### src/rtl/spi_master_gen.sv
`timescale 1ns/1ps
// spi_master_gen: APB-programmable SPI master with all four CPOL/CPHA modes,
// programmable SCLK divider, NUM_CS chip selects and a DEPTH-byte TX/RX buffer.
//
// Ports:
//   pclk_i, preset_i                 clock, asynchronous active-high reset
//   paddr_i/psel_i/penable_i/
//   pwrite_i/pwdata_i                APB slave request
//   pready_o/prdata_o/pslverr_o      APB slave response (zero wait state)
//   irq_o                            completion interrupt (STATUS.done)
//   miso_i, sclk_o, mosi_o, cs_n_o   SPI bus
//
// Optional feature: define SPI_LSB_FIRST_EN to implement CTRL[3] (LSB-first).
module spi_master_gen #(
   parameter int unsigned DEPTH  = 8,
   parameter int unsigned NUM_CS = 2,
   parameter int unsigned DIV_W  = 8
) (
   input  logic              pclk_i,
   input  logic              preset_i,
   input  logic [7:0]        paddr_i,
   input  logic              psel_i,
   input  logic              penable_i,
   input  logic              pwrite_i,
   input  logic [7:0]        pwdata_i,
   output logic              pready_o,
   output logic [7:0]        prdata_o,
   output logic              pslverr_o,
   output logic              irq_o,
   input  logic              miso_i,
   output logic              sclk_o,
   output logic              mosi_o,
   output logic [NUM_CS-1:0] cs_n_o
);
   localparam int unsigned BW       = (DEPTH  > 1) ? $clog2(DEPTH)  : 1;
   localparam int unsigned CSW      = (NUM_CS > 1) ? $clog2(NUM_CS) : 1;
   localparam logic [7:0]  DEPTH_B  = 8'(DEPTH);
   localparam logic [7:0]  NUM_CS_B = 8'(NUM_CS);

   typedef enum logic [1:0] {S_IDLE, S_LEAD, S_XFER, S_TRAIL} state_t;
   state_t state_q, state_d;

   logic             cpol_q, cpha_q, lsb_q, done_q;
   logic [DIV_W-1:0] div_q, cnt_q;
   logic [7:0]       len_q, len_eff;
   logic [CSW-1:0]   cssel_q;
   logic [7:0]       tx_mem [DEPTH];
   logic [7:0]       rx_mem [DEPTH];
   logic [7:0]       tx_sh, rx_sh, rx_bits;
   logic [3:0]       h_q, h_d;          // half-period index inside the current byte
   logic [BW-1:0]    byte_q, byte_d, addr_idx;
   logic             busy, wr_en, reject, wr_ok, ctrl_wr, start_ok, last_byte, tick;
   logic             tx_hit, rx_hit, lead_edge, trail_edge, set_done, shift_ev, samp_ev;

   assign busy      = (state_q != S_IDLE);
   assign wr_en     = psel_i & penable_i & pwrite_i;
   assign reject    = wr_en && ((busy && (paddr_i != 8'h01)) ||
                                ((paddr_i == 8'h04) && (pwdata_i >= NUM_CS_B)));
   assign wr_ok     = wr_en && !reject;
   assign ctrl_wr   = wr_ok && (paddr_i == 8'h00);
   assign len_eff   = (len_q > DEPTH_B) ? DEPTH_B : len_q;
   assign start_ok  = ctrl_wr && pwdata_i[0] && (len_eff != 8'd0);
   assign last_byte = (8'(byte_q) == (len_eff - 8'd1));
   assign tick      = busy && (cnt_q == div_q);
   assign addr_idx  = paddr_i[BW-1:0];
   assign tx_hit    = (paddr_i[7:4] == 4'h1) && ({4'h0, paddr_i[3:0]} < DEPTH_B);
   assign rx_hit    = (paddr_i[7:4] == 4'h2) && ({4'h0, paddr_i[3:0]} < DEPTH_B);

   // Entering an even half period is a leading SCLK edge, odd is trailing.
   always_comb begin
      state_d    = state_q;
      h_d        = h_q;
      byte_d     = byte_q;
      lead_edge  = 1'b0;
      trail_edge = 1'b0;
      set_done   = 1'b0;
      case (state_q)
         S_IDLE: begin
            h_d    = '0;
            byte_d = '0;
            if (start_ok) state_d = S_LEAD;
         end
         S_LEAD: if (tick) begin
            state_d   = S_XFER;
            h_d       = '0;
            lead_edge = 1'b1;
         end
         S_XFER: if (tick) begin
            if (h_q == 4'd15) begin
               if (last_byte) state_d = S_TRAIL;
               else begin
                  byte_d    = byte_q + 1'b1;
                  h_d       = '0;
                  lead_edge = 1'b1;
               end
            end else begin
               h_d = h_q + 4'd1;
               if (h_q[0]) lead_edge  = 1'b1;
               else        trail_edge = 1'b1;
            end
         end
         S_TRAIL: if (tick) begin
            state_d  = S_IDLE;
            set_done = 1'b1;
         end
         default: state_d = S_IDLE;
      endcase
   end

   always_ff @(posedge pclk_i or posedge preset_i) begin
      if (preset_i) state_q <= S_IDLE;
      else          state_q <= state_d;
   end

   assign shift_ev = cpha_q ? lead_edge  : trail_edge;
   assign samp_ev  = cpha_q ? trail_edge : lead_edge;
   assign rx_bits  = lsb_q ? {miso_i, rx_sh[7:1]} : {rx_sh[6:0], miso_i};

   always_ff @(posedge pclk_i or posedge preset_i) begin
      if (preset_i) begin
         h_q     <= '0;
         byte_q  <= '0;
         cnt_q   <= '0;
         cpol_q  <= 1'b0;
         cpha_q  <= 1'b0;
         done_q  <= 1'b0;
         div_q   <= '0;
         len_q   <= '0;
         cssel_q <= '0;
         tx_sh   <= '0;
         rx_sh   <= '0;
         for (int unsigned i = 0; i < DEPTH; i++) begin
            tx_mem[i] <= '0;
            rx_mem[i] <= '0;
         end
      end else begin
         h_q    <= h_d;
         byte_q <= byte_d;
         if (!busy || tick) cnt_q <= '0;
         else               cnt_q <= cnt_q + 1'b1;

         if (ctrl_wr) begin
            cpol_q <= pwdata_i[1];
            cpha_q <= pwdata_i[2];
         end
         if (wr_ok && (paddr_i == 8'h02)) div_q   <= DIV_W'(pwdata_i);
         if (wr_ok && (paddr_i == 8'h03)) len_q   <= pwdata_i;
         if (wr_ok && (paddr_i == 8'h04)) cssel_q <= CSW'(pwdata_i);
         if (wr_ok && tx_hit)             tx_mem[addr_idx] <= pwdata_i;

         // Completion wins over a same-cycle write-1-to-clear.
         if (set_done)                                          done_q <= 1'b1;
         else if (start_ok)                                     done_q <= 1'b0;
         else if (wr_ok && (paddr_i == 8'h01) && pwdata_i[1])   done_q <= 1'b0;

         // The next byte is loaded on the shift edge that would present its first bit.
         if (start_ok) tx_sh <= tx_mem[0];
         else if (shift_ev) begin
            if (cpha_q && (h_d == 4'd0))
               tx_sh <= tx_mem[byte_d];
            else if (!cpha_q && (h_d == 4'd15) && !last_byte)
               tx_sh <= tx_mem[byte_q + 1'b1];
            else
               tx_sh <= lsb_q ? {1'b0, tx_sh[7:1]} : {tx_sh[6:0], 1'b0};
         end

         if (samp_ev) begin
            rx_sh <= rx_bits;
            if (h_d == (cpha_q ? 4'd15 : 4'd14)) rx_mem[byte_q] <= rx_bits;
         end
      end
   end

`ifdef SPI_LSB_FIRST_EN
   always_ff @(posedge pclk_i or posedge preset_i) begin
      if (preset_i)     lsb_q <= 1'b0;
      else if (ctrl_wr) lsb_q <= pwdata_i[3];
   end
`else
   assign lsb_q = 1'b0;
`endif

   always_comb begin
      cs_n_o = '1;
      for (int unsigned i = 0; i < NUM_CS; i++)
         cs_n_o[i] = ~(busy && (cssel_q == CSW'(i)));
   end

   always_comb begin
      prdata_o = '0;
      case (paddr_i)
         8'h00:   prdata_o = {4'h0, lsb_q, cpha_q, cpol_q, 1'b0};
         8'h01:   prdata_o = {6'h0, done_q, busy};
         8'h02:   prdata_o = 8'(div_q);
         8'h03:   prdata_o = len_q;
         8'h04:   prdata_o = 8'(cssel_q);
         default: begin
            if (tx_hit)      prdata_o = tx_mem[addr_idx];
            else if (rx_hit) prdata_o = rx_mem[addr_idx];
         end
      endcase
   end

   assign sclk_o    = cpol_q ^ ((state_q == S_XFER) && !h_q[0]);
   assign mosi_o    = ((state_q == S_LEAD) || (state_q == S_XFER)) ?
                      (lsb_q ? tx_sh[0] : tx_sh[7]) : 1'b0;
   assign pready_o  = 1'b1;
   assign pslverr_o = reject;
   assign irq_o     = done_q;

endmodule
### config.mk
export PLATFORM = asap7
export DESIGN_NAME = spi_master_gen
export DESIGN_NICKNAME = d
export VERILOG_FILES = /design/src/rtl/spi_master_gen.sv
export SDC_FILE = /design/constraint.sdc
export NUM_CORES = 1
export LEC_CHECK = 0
export ABC_AREA = 1
export BUFFER_PORTS_ARGS = -buffer_cell BUFx2_ASAP7_75t_R
export CORE_ASPECT_RATIO = 0.6
export CORE_UTILIZATION = 57
export CORNER = TC
export DETAILED_ROUTE_END_ITERATION = 16
export GPL_ROUTABILITY_DRIVEN = 0
export PLACE_DENSITY = 0.79
export SLEW_MARGIN = 20
export SYNTH_ARGS = -nofsm -noshare
export SYNTH_HDL_FRONTEND = slang
export SYNTH_SLANG_ARGS = --single-unit
### constraint.sdc
# times in ps, capacitances in fF
create_clock -name pclk_i -period 580 [get_ports pclk_i]
set_input_delay 87 -clock pclk_i [delete_from_list [all_inputs] [get_ports pclk_i]]
set_output_delay 87 -clock pclk_i [all_outputs]
set_load 3 [all_outputs]
==> qor.yml, run 1 <==
grt:
  gr-usage-m2_pct: 35.5
  gr-usage-m4_pct: 6.15
  m3_usage_pct: 23.3
  grt_pass1_wl_um: 6480
  top_usage_layer: "M2"
  grt_max_degree: 81
  grt_pass1_vias: 11400
  overflow: 0
  grt.total_usage_pct: 13.6
clock_network:
  postCtsSetupRepairBufs: 0
  cts_tree: "built"
  cts_buffers: 17
  cts.sinks: 180
  cts_root_buffer: "BUFx8"
  ctsLongestPathBuffers: 2
  cts_hold_buf: 0
  clk_latency_ps: 85
  path_clk_slew_ps: 14
  htreeDepth: 4
  ctsResizeCount: 0
sta:
  slew_viol_final: 0
  tightest_slew_ps: 202
  setup_viol: 0
  slew_headroom_pct: 36.8
  rsz0062_at_grt: "false"
  period_share_pct: 91.2
  hold_viol: 0
  skew_ps: 10.7
  period_needed_ps: 529
  fmax_mhz: 1890
  tns_ps: 0
floorplan:
  die_y_um: 15.6
  start_util_pct: 57.7
  ios: 37
  rows: 50
  fp.dieW_um: 24.7
  dieArea_um2: 386
  core_um2: 305
route:
  num_vias: 13400
  m4_length_um: 850
  wl_per_cell_um: 2.59
  viasPerCell: 8.07
  firstDrtPassIters: 4
  initialDrtViolationCount: 385
  m3_length_um: 1830
  drc: 0
  ant_nets: 0
  wl_m2_um: 1540
  wl_um: 4300
synthesis:
  yosys.cell_types.count: 41
  ys_ff_latch: 180
  async_flop_share_pct: 100
  yosysTopAreaCell: "DFFASRHQNx1"
  synth_area_um2: 176
  synth_cells: 1366
  yosys_warnings: 1
  synthFlopType: "DFFASRHQNx1"
  syn_area_per_cell_um2: 0.129
  synth_area_leaders: "DFFASRHQNx1 (39%), AO21x1 (8.5%), OAI21x1 (8.3%)"
  synth_top_area_share_pct: 38.7
  synth_sequential_area_ratio_pct: 38.7
worst_setup_path:
  worstSetupEndpointType: "flop"
  ff2ff_path_depth: 18
  rrSetupSlack_ps: 51
  cpPeakStageDelay_ps: 70
  critPathKind: "flop to flop"
  reg2reg_from: "len_q[3]"
  arrival_ps: 590
  timing.rr.end: "rx_mem[38]"
  critPathRequiredTime_ps: 641
  critPathLaunchType: "flop"
  cp_top_family: "simple AND/OR/NAND/NOR gates"
  path_cells: "NAND2x2 -> NOR2x2 -> NAND2x2 -> NOR2x2 -> NAND2x1 -> AOI21x1 -> NOR2x2 -> OAI21x1 -> NAND2x2 -> INVx2 -> NAND2x2 -> NAND2x2 -> OAI21x1 -> AND2x2 -> NAND2x1 -> BUFx3 -> OR3x1 -> NAND2x1"
  startpoint: "len_q[3]"
  critPathMaxFanout: 32
  cp_num_buf_inv: 2
  slowest_stage: "DFFASRHQNx1"
  crit_path_frequent_cell: "NAND2x2"
layout:
  final_common_cell: "INVx1"
  mostFrequentLayoutCells: "INVx1 (202), TIEHIx1 (181), DFFASRHQNx1 (180), AO21x1 (172), NOR2x1 (148)"
  drive_gt1_share_pct: 12.7
  finalNonFillerCells: 1661
  fin_nets: 1570
  diodes: 0
  syn2layout_area_growth_pct: 9.64
run:
  drv_cap: 0
placed_design:
  io_buffers: 35
  place_hpwl_um: 3180
  dp_cells: 1628
power:
  power_density_nw_per_um2: 5710
  irDropWorstVdd_mv: 2.60
  p_leak_nw: 151
outcome:
  status: "completed"
worst_hold_path:
  hold_path.class: "input port to async pin"
==> state kept, by name (all words and copies together), names as in the netlist <==
name	cells
tx_sh	8
cssel_q	1
byte_q	3
h_q	4
rx_mem	64
div_q	8
rx_sh	7
tx_mem	64
irq_o	1
state_q	2
cpha_q	1
cpol_q	1
cnt_q	8
len_q	8
==> synthesized netlist by cell type, types with 17 or more instances <==
master and n:
DFFASRHQNx1 180, INVx1 203, OAI21x1 126, AO22x1 52, AND3x1 25, NAND2x1 104, AO21x1 172, AOI21x1 75
NOR2x1 148, AO221x1 17, OR3x1 38, BUFx2 66, AND2x2 29, OA21x2 30
==> worst max-delay path by stage <==
stage / endpoint / slack (ps) / depth (start not counted)
after floorplan: byte_q[0] / 1 / 1
after global placement: rx_mem[37] / 66 / 18
after detailed placement: rx_mem[38] / 52 / 18
after CTS: rx_mem[38] / 57 / 18
after global routing: rx_mem[38] / 35 / 18
final: rx_mem[38] / 51 / 18
==> worst reg2reg max path, stage by stage (launching register included) <==
cell and delay (ps):
DFFASRHQNx1 70, NAND2x2 30, NOR2x2 17, NAND2x2 22, NOR2x2 17, NAND2x1 19
AOI21x1 18, NOR2x2 26, OAI21x1 24, NAND2x2 20, INVx2 12, NAND2x2 13
NAND2x2 14, OAI21x1 36, AND2x2 43, NAND2x1 12, BUFx3 45, OR3x1 60
NAND2x1 14
==> power by group <==
part	internal [mW]	leakage [nW]	total [mW]	switching, mW
Clock	0.244	11.1	0.403	0.159
Sequential	0.291	29.7	0.333	0.0423
Combinational	0.139	111	0.366	0.228
Total	0.673	151	1.10	0.429
==> layer usage <==
| layer | part of all wire [%] | vias up |
|---|---|---|
| M1 | - | 4724 |
| M2 | 36 | 7313 |
| M3 | 43 | 1263 |
| M4 | 20 | 99 |
| M5 | 1.7 | 10 |
| M6 | 0.12 | 0 |
| M7 | 0 | - |
==> area by class of cell <==
class	count	area (µm²)
fill	1566	112
multi-input combinational	894	91.8
sequential	180	68.2
inverter	212	9.54
tie	181	7.92
clock buffer	24	6.55
timing repair buffer	62	5.44
tap	100	2.92
clock inverter	8	0.744
==> metrics by stage <==
stage	setup WS (ps)	util [%]	area [µm²]	hold WS, ps	power, mW
floorplan	1.46	-	184	63.0	0.631
global placement	65.6	60.7	185	64.4	0.694
detailed placement	52.3	60.7	185	64.7	0.698
CTS	57.3	63.1	193	34.9	1.10
global route	34.7	63.2	193	18.8	1.13
finish	50.9	63.2	193	17.1	1.10
==> logic make-up (layout without fill, tap and decap cells) <==
kind of cell	count (synthesis)	after routing	synth area share, %
AO/OA/AOI/OAI	499	499	30.8
AND/OR/NAND/NOR	384	384	20.3
buffers and inverters	291	306	9.12
flip-flops	180	180	38.7
XOR/XNOR	11	11	1.00
other	1	181	0.0248
Note: power is estimated with default switching activity, not from simulation.
==> run 2: changes to the inputs <==
Settings changed: ABC_AREA 1 to unset.
==> run 2 against run 1 <==
Sequential share of layout area up 1.2 points. Synthesized area shrank 1.4%. Core utilization fell by 0.41 points. Count of clock-buffer cells in the layout decreased by 5. Design area down 3.3%. Clock power shrank 3%. Combinational power decreased by 86%. Wire length fell by 0.33%. Flip-flop and latch count unchanged. Non-clock buffer count is 7 lower. Critical path type unchanged. Critical endpoint is now tx_sh[3]. Largest cell class unchanged.
==> qor.yml, run 2 <==
sta:
  period_share_pct: 91.0
  finalHoldWorstSlack_ps: 40.0
  tns_ps: 0
  hold_viol: 0
  skew_ps: 10.4
  fmax_mhz: 1890
  tightest_slew_ps: 184
  setup_slack_ps: 52.0
  rsz0062_at_grt: "false"
  setup_viol: 0
  slew_headroom_pct: 42.6
  slew_viol_final: 0
  period_needed_ps: 528
layout:
  final_area_um2: 187
  fin_nets: 1415
  largestRegisters: "rx_mem (64), tx_mem (64)"
  syn2layout_area_growth_pct: 7.51
  drive_gt1_share_pct: 30.3
  diodes: 0
  mostFrequentLayoutCells: "TIEHIx1 (181), DFFASRHQNx1 (180), NAND2x1 (170), OA21x2 (119), AOI21x1 (93)"
  final_common_cell: "TIEHIx1"
clock_network:
  ctsResizeCount: 0
  cts_hold_buf: 0
  path_clk_slew_ps: 16
  cts.sinks: 180
  ctsLongestPathBuffers: 2
  clk_latency_ps: 83
  postCtsSetupRepairBufs: 0
  cts_buffers: 17
  cts_root_buffer: "BUFx8"
  cts_tree: "built"
  htreeDepth: 4
route:
  num_vias: 13100
  ant_nets: 0
  initialDrtViolationCount: 434
  viasPerCell: 8.68
  drc: 0
  firstDrtPassIters: 4
  wl_um: 4280
  wl_per_cell_um: 2.85
floorplan:
  dieArea_um2: 381
  rows: 49
  start_util_pct: 58.4
  die_y_um: 15.5
  ios: 37
  core_um2: 297
  fp.dieW_um: 24.5
synthesis:
  synth_commonest_cells: "DFFASRHQNx1 (180), NAND2x1 (170), OA21x2 (119), AOI21x1 (93), AO21x1 (84)"
  synth_most_common_cell: "DFFASRHQNx1"
  yosys.cell_types.count: 49
  synth_xor_area_share_pct: 1.60
  yosys.area_share.simple_pct: 22.6
  async_flop_share_pct: 100
  synth_compound_area_share_pct: 28.5
  synthAdderAreaFrac_pct: 0
  syn_area_per_cell_um2: 0.139
  yosysTopAreaCell: "DFFASRHQNx1"
  synth_comb_area_leader: "compound AO/OA/AOI/OAI gates"
  yosys_warnings: 1
  synth_area_um2: 174
  synth_sequential_area_ratio_pct: 39.3
  synth_area_leaders: "DFFASRHQNx1 (39%), NAND2x1 (8.6%), OA21x2 (7.0%)"
  ys_ff_latch: 180
  synthFlopType: "DFFASRHQNx1"
  synth_cells: 1246
  synth_top_area_share_pct: 39.3
placed_design:
  pre_cts_ws_ps: 75.0
  place_area_um2: 179
  place_hpwl_um: 3110
  io_buffers: 35
worst_setup_path:
  slowest_stage: "DFFASRHQNx1"
  rrSetupSlack_ps: 52
  critPathKind: "flop to flop"
  path_cells: "AND5x2 -> AND4x1 -> AOI21x1 -> AO22x2 -> NAND2x2 -> AND2x4 -> INVx4 -> OA211x2 -> AO21x1 -> OA22x2 -> AO221x1"
  critPathLaunchType: "flop"
  cpPeakStageDelay_ps: 70
  critPathMaxFanout: 25
  arrival_ps: 600
  reg2reg_from: "len_q[6]"
  timing.rr.end: "tx_sh[3]"
  cp_num_buf_inv: 1
  startpoint: "len_q[6]"
  crit_end: "tx_sh[3]"
  ff2ff_path_depth: 11
  worstSetupEndpointType: "flop"
  critPathRequiredTime_ps: 652
  cp_top_family: "simple AND/OR/NAND/NOR gates"
  path_depth: 11
power:
  irDropWorstVdd_mv: 2.37
  p_leak_nw: 167
  internal_power_mw: 0.490
  swShare_pct: 30.1
  seq_power_share_pct: 37.0
  power_density_nw_per_um2: 3760
  combPwrFrac_pct: 7.2
  power.clock.fraction_pct: 55.8
  p_switching_mw: 0.211
  finalPower_mw: 0.701
grt:
  grt.total_usage_pct: 13.5
  overflow: 0
  grt_pass1_wl_um: 6360
  grt_pass1_vias: 10700
  grt_max_degree: 76
worst_hold_path:
  hold_path.class: "input port to async pin"
outcome:
  status: "completed"
run:
  drv_cap: 0
## run 2: changes by cell type in the layout (fill, tap and decap cells not counted), sizes merged, moves of 18 or more
cell	before	now
AND2	29	84
AO21	174	84
AO22	52	3
AOI21	75	93
INV	220	96
NAND2	114	173
NOR2	152	31
OA21	30	119
OA211	6	62
OAI21	126	9
## run 2: routing by layer
layer / track usage [%] / routed length [µm] / up-vias
M1: - / - / 4413
M2: 36.9 / 1520 / 7155
M3: 21.7 / 1770 / 1408
M4: 6.50 / 924 / 71
M5: 2.10 / 58 / 4
M6: 0 / 2 / 0
M7: 0 / 0 / -
## run 2: logic make-up (layout without fill, tap and decap cells)
family	Yosys count	after routing
AO/OA/AOI/OAI	440	440
AND/OR/NAND/NOR	414	414
buffers and inverters	194	174
flip-flops	180	180
XOR/XNOR	17	17
other	1	181
## run 2: worst min path at each step
| stage | startpoint | end | cells after the start |
|---|---|---|---|
| final | preset_i | tx_mem[38] | 2 |
| after global routing | preset_i | tx_mem[35] | 2 |
| after CTS | preset_i | rx_mem[22] | 2 |
| after detailed placement | rx_mem[35] | rx_mem[35] | 1 |
| after global placement | rx_mem[39] | rx_mem[39] | 1 |
| after floorplan | rx_mem[33] | rx_mem[33] | 1 |
## run 2: area by class of cell
cell class	count	area (µm²)
fillers	1498	111
multi-input cells	871	91.5
well taps	98	2.86
clock buffers	19	5.55
inverters	87	3.94
repair buffers	55	4.42
flip-flops and latches	180	68.2
tie cells	181	7.92
clock inverters	13	2.22
## run 2: power groups by stage
| stage | sequential, mW | clock [mW] | combinational, mW |
|---|---|---|---|
| after floorplan | 0.268 | 0 | 0.0393 |
| after global placement | 0.266 | 0 | 0.0492 |
| after detailed placement | 0.266 | 0 | 0.0494 |
| after CTS | 0.260 | 0.392 | 0.0495 |
| after global routing | 0.259 | 0.404 | 0.0531 |
| final | 0.260 | 0.391 | 0.0506 |
## run 2: per-stage QoR
| step | std cells | utilization (%) |
|---|---|---|
| floorplan | 1426 | - |
| global placement | 1472 | 60.2 |
| detailed placement | 1472 | 60.2 |
| CTS | 1504 | 62.8 |
| global route | 1504 | 62.8 |
| finish | 1504 | 62.8 |
==> run 3: changes to the inputs <==
Settings changed: CORE_UTILIZATION 57 to 60.
Clock period 580 ps to 650 ps, I/O delays scaled along.
==> run 3 against run 2 <==
Sequential share of layout area rose by 0.16 points. Global-route usage up 0.69 points. Critical path depth is the same. Hold slack improved by 15 ps. Core utilization up 2.6 points. Sequential power down 11%. Via count barely moved. Design area decreased by 0.44%. Clock power fell by 11%. Fmax fell by 5.8%. Largest power group unchanged.
==> qor.yml, run 3 (synthesis gave the netlist of run 2 again) <==
floorplan:
  die_y_um: 15.2
  core_um2: 284
  start_util_pct: 61.1
  ios: 37
  rows: 48
  fp.dieW_um: 24.0
  dieArea_um2: 364
sta:
  fmax_mhz: 1780
  tns_ps: 0
  setup_slack_ps: 89.6
  setup_viol: 0
  period_needed_ps: 560
  rsz0062_at_grt: "false"
  hold_viol: 0
  skew_ps: 7.80
  tightest_slew_ps: 247
  slew_viol_final: 0
  period_share_pct: 86.2
  slew_headroom_pct: 22.8
layout:
  fin_util_pct: 65.4
  fin_nets: 1408
  diodes: 0
  syn2layout_area_growth_pct: 7.04
  largestRegisters: "rx_mem (64), tx_mem (64)"
  n_fill_cell: 1435
  ff_latch_area_um2: 68.2
  final_common_cell: "TIEHIx1"
  mostFrequentLayoutCells: "TIEHIx1 (181), DFFASRHQNx1 (180), NAND2x1 (170), OA21x2 (119), AOI21x1 (93)"
  multi_input_area_um2: 91.5
  drive_gt1_share_pct: 29.9
worst_setup_path:
  ff2ff_path_depth: 11
  arrival_ps: 619
  reg2reg_from: "state_q[0]"
  cpPeakStageDelay_ps: 105
  worstSetupEndpointType: "flop"
  rrSetupSlack_ps: 90
  critPathMaxFanout: 25
  timing.rr.end: "tx_sh[4]"
  cp_num_buf_inv: 1
  critPathRequiredTime_ps: 709
  path_cells: "NAND2x1 -> AND3x1 -> AND4x2 -> AND3x1 -> NAND2x2 -> AND2x4 -> INVx4 -> OA211x2 -> AO21x1 -> OA22x2 -> AO221x1"
  critPathLaunchType: "flop"
  slowest_stage: "DFFASRHQNx1"
  crit_path_frequent_cell: "AND3x1"
  path_depth: 11
  cp_top_family: "simple AND/OR/NAND/NOR gates"
  startpoint: "state_q[0]"
  crit_end: "tx_sh[4]"
  critPathKind: "flop to flop"
clock_network:
  cts_hold_buf: 0
  cts_root_buffer: "BUFx8"
  postCtsSetupRepairBufs: 0
  clk_latency_ps: 81
  path_clk_slew_ps: 14
  htreeDepth: 4
  ctsResizeCount: 0
  cts.sinks: 180
  cts_tree: "built"
  ctsLongestPathBuffers: 2
  cts_buffers: 17
route:
  viasPerCell: 8.74
  initialDrtViolationCount: 419
  wl_per_cell_um: 2.86
  drc: 0
  ant_nets: 0
  wl_um: 4270
  num_vias: 13100
  firstDrtPassIters: 5
grt:
  overflow: 0
  grt_pass1_vias: 10700
  grt.total_usage_pct: 14.2
  grt_max_degree: 87
  grt_pass1_wl_um: 6340
worst_hold_path:
  hold_path.class: "input port to flop"
  whs_path_depth: 2
  hold_start: "miso_i"
placed_design:
  io_buffers: 35
  place_hpwl_um: 3110
  pre_cts_ws_ps: 96.9
power:
  finalPower_mw: 0.624
  irDropWorstVdd_mv: 3.22
  power_density_nw_per_um2: 3360
  p_leak_nw: 166
run:
  drv_cap: 0
outcome:
  status: "completed"
[run 3: worst register-to-register path, delay by kind of cell, from the launching register on]
kind,cells,stage delay [ps]
flip-flops,1,105
AND/OR/NAND/NOR,6,262
AO/OA/AOI/OAI,4,122
buffers and inverters,1,50
[run 3: routing by layer]
| layer | part of all wire [%] | routed length (µm) | global-route usage [%] | up-vias |
|---|---|---|---|---|
| M1 | - | - | - | 4398 |
| M2 | 37 | 1570 | 38.6 | 7138 |
| M3 | 41 | 1750 | 22.7 | 1445 |
| M4 | 21 | 904 | 7.19 | 73 |
| M5 | 1.2 | 50 | 1.99 | 2 |
| M6 | 0 | 0 | 0 | 0 |
| M7 | 0 | 0 | 0 | - |
[run 3: through the flow]
step	hold WS, ps	std cells	instance area, µm²
after CTS	52.0	1494	186
after floorplan	58.8	1426	181
after global placement	60.8	1463	178
after global routing	53.7	1494	186
after detailed placement	61.6	1463	178
final	55.0	1494	186
[run 3: worst min-delay path by stage]
stage / slack [ps] / endpoint
2_1_floorplan: 59 / rx_mem[33]
3_3_place_gp: 61 / rx_mem[34]
3_5_place_dp: 62 / rx_mem[49]
4_1_cts: 52 / rx_mem[0]
5_1_grt: 54 / rx_mem[0]
6_report: 55 / rx_mem[0]
[run 3: cell type report]
type / count / share of cell area [%]
Multi-Input combinational cell: 871 / 49.2
Sequential cell: 180 / 36.7
Tie cell: 181 / 4.26
Clock buffer: 20 / 3.17
Inverter: 87 / 2.12
Timing Repair Buffer: 48 / 2.08
Tap cell: 96 / 1.51
Clock inverter: 11 / 0.902
[run 3: report_power, final]
group	leakage, nW	switching, mW	internal (mW)
Sequential	31.7	0.0000786	0.232
Combinational	124	0.0323	0.0121
Clock	10.6	0.146	0.201
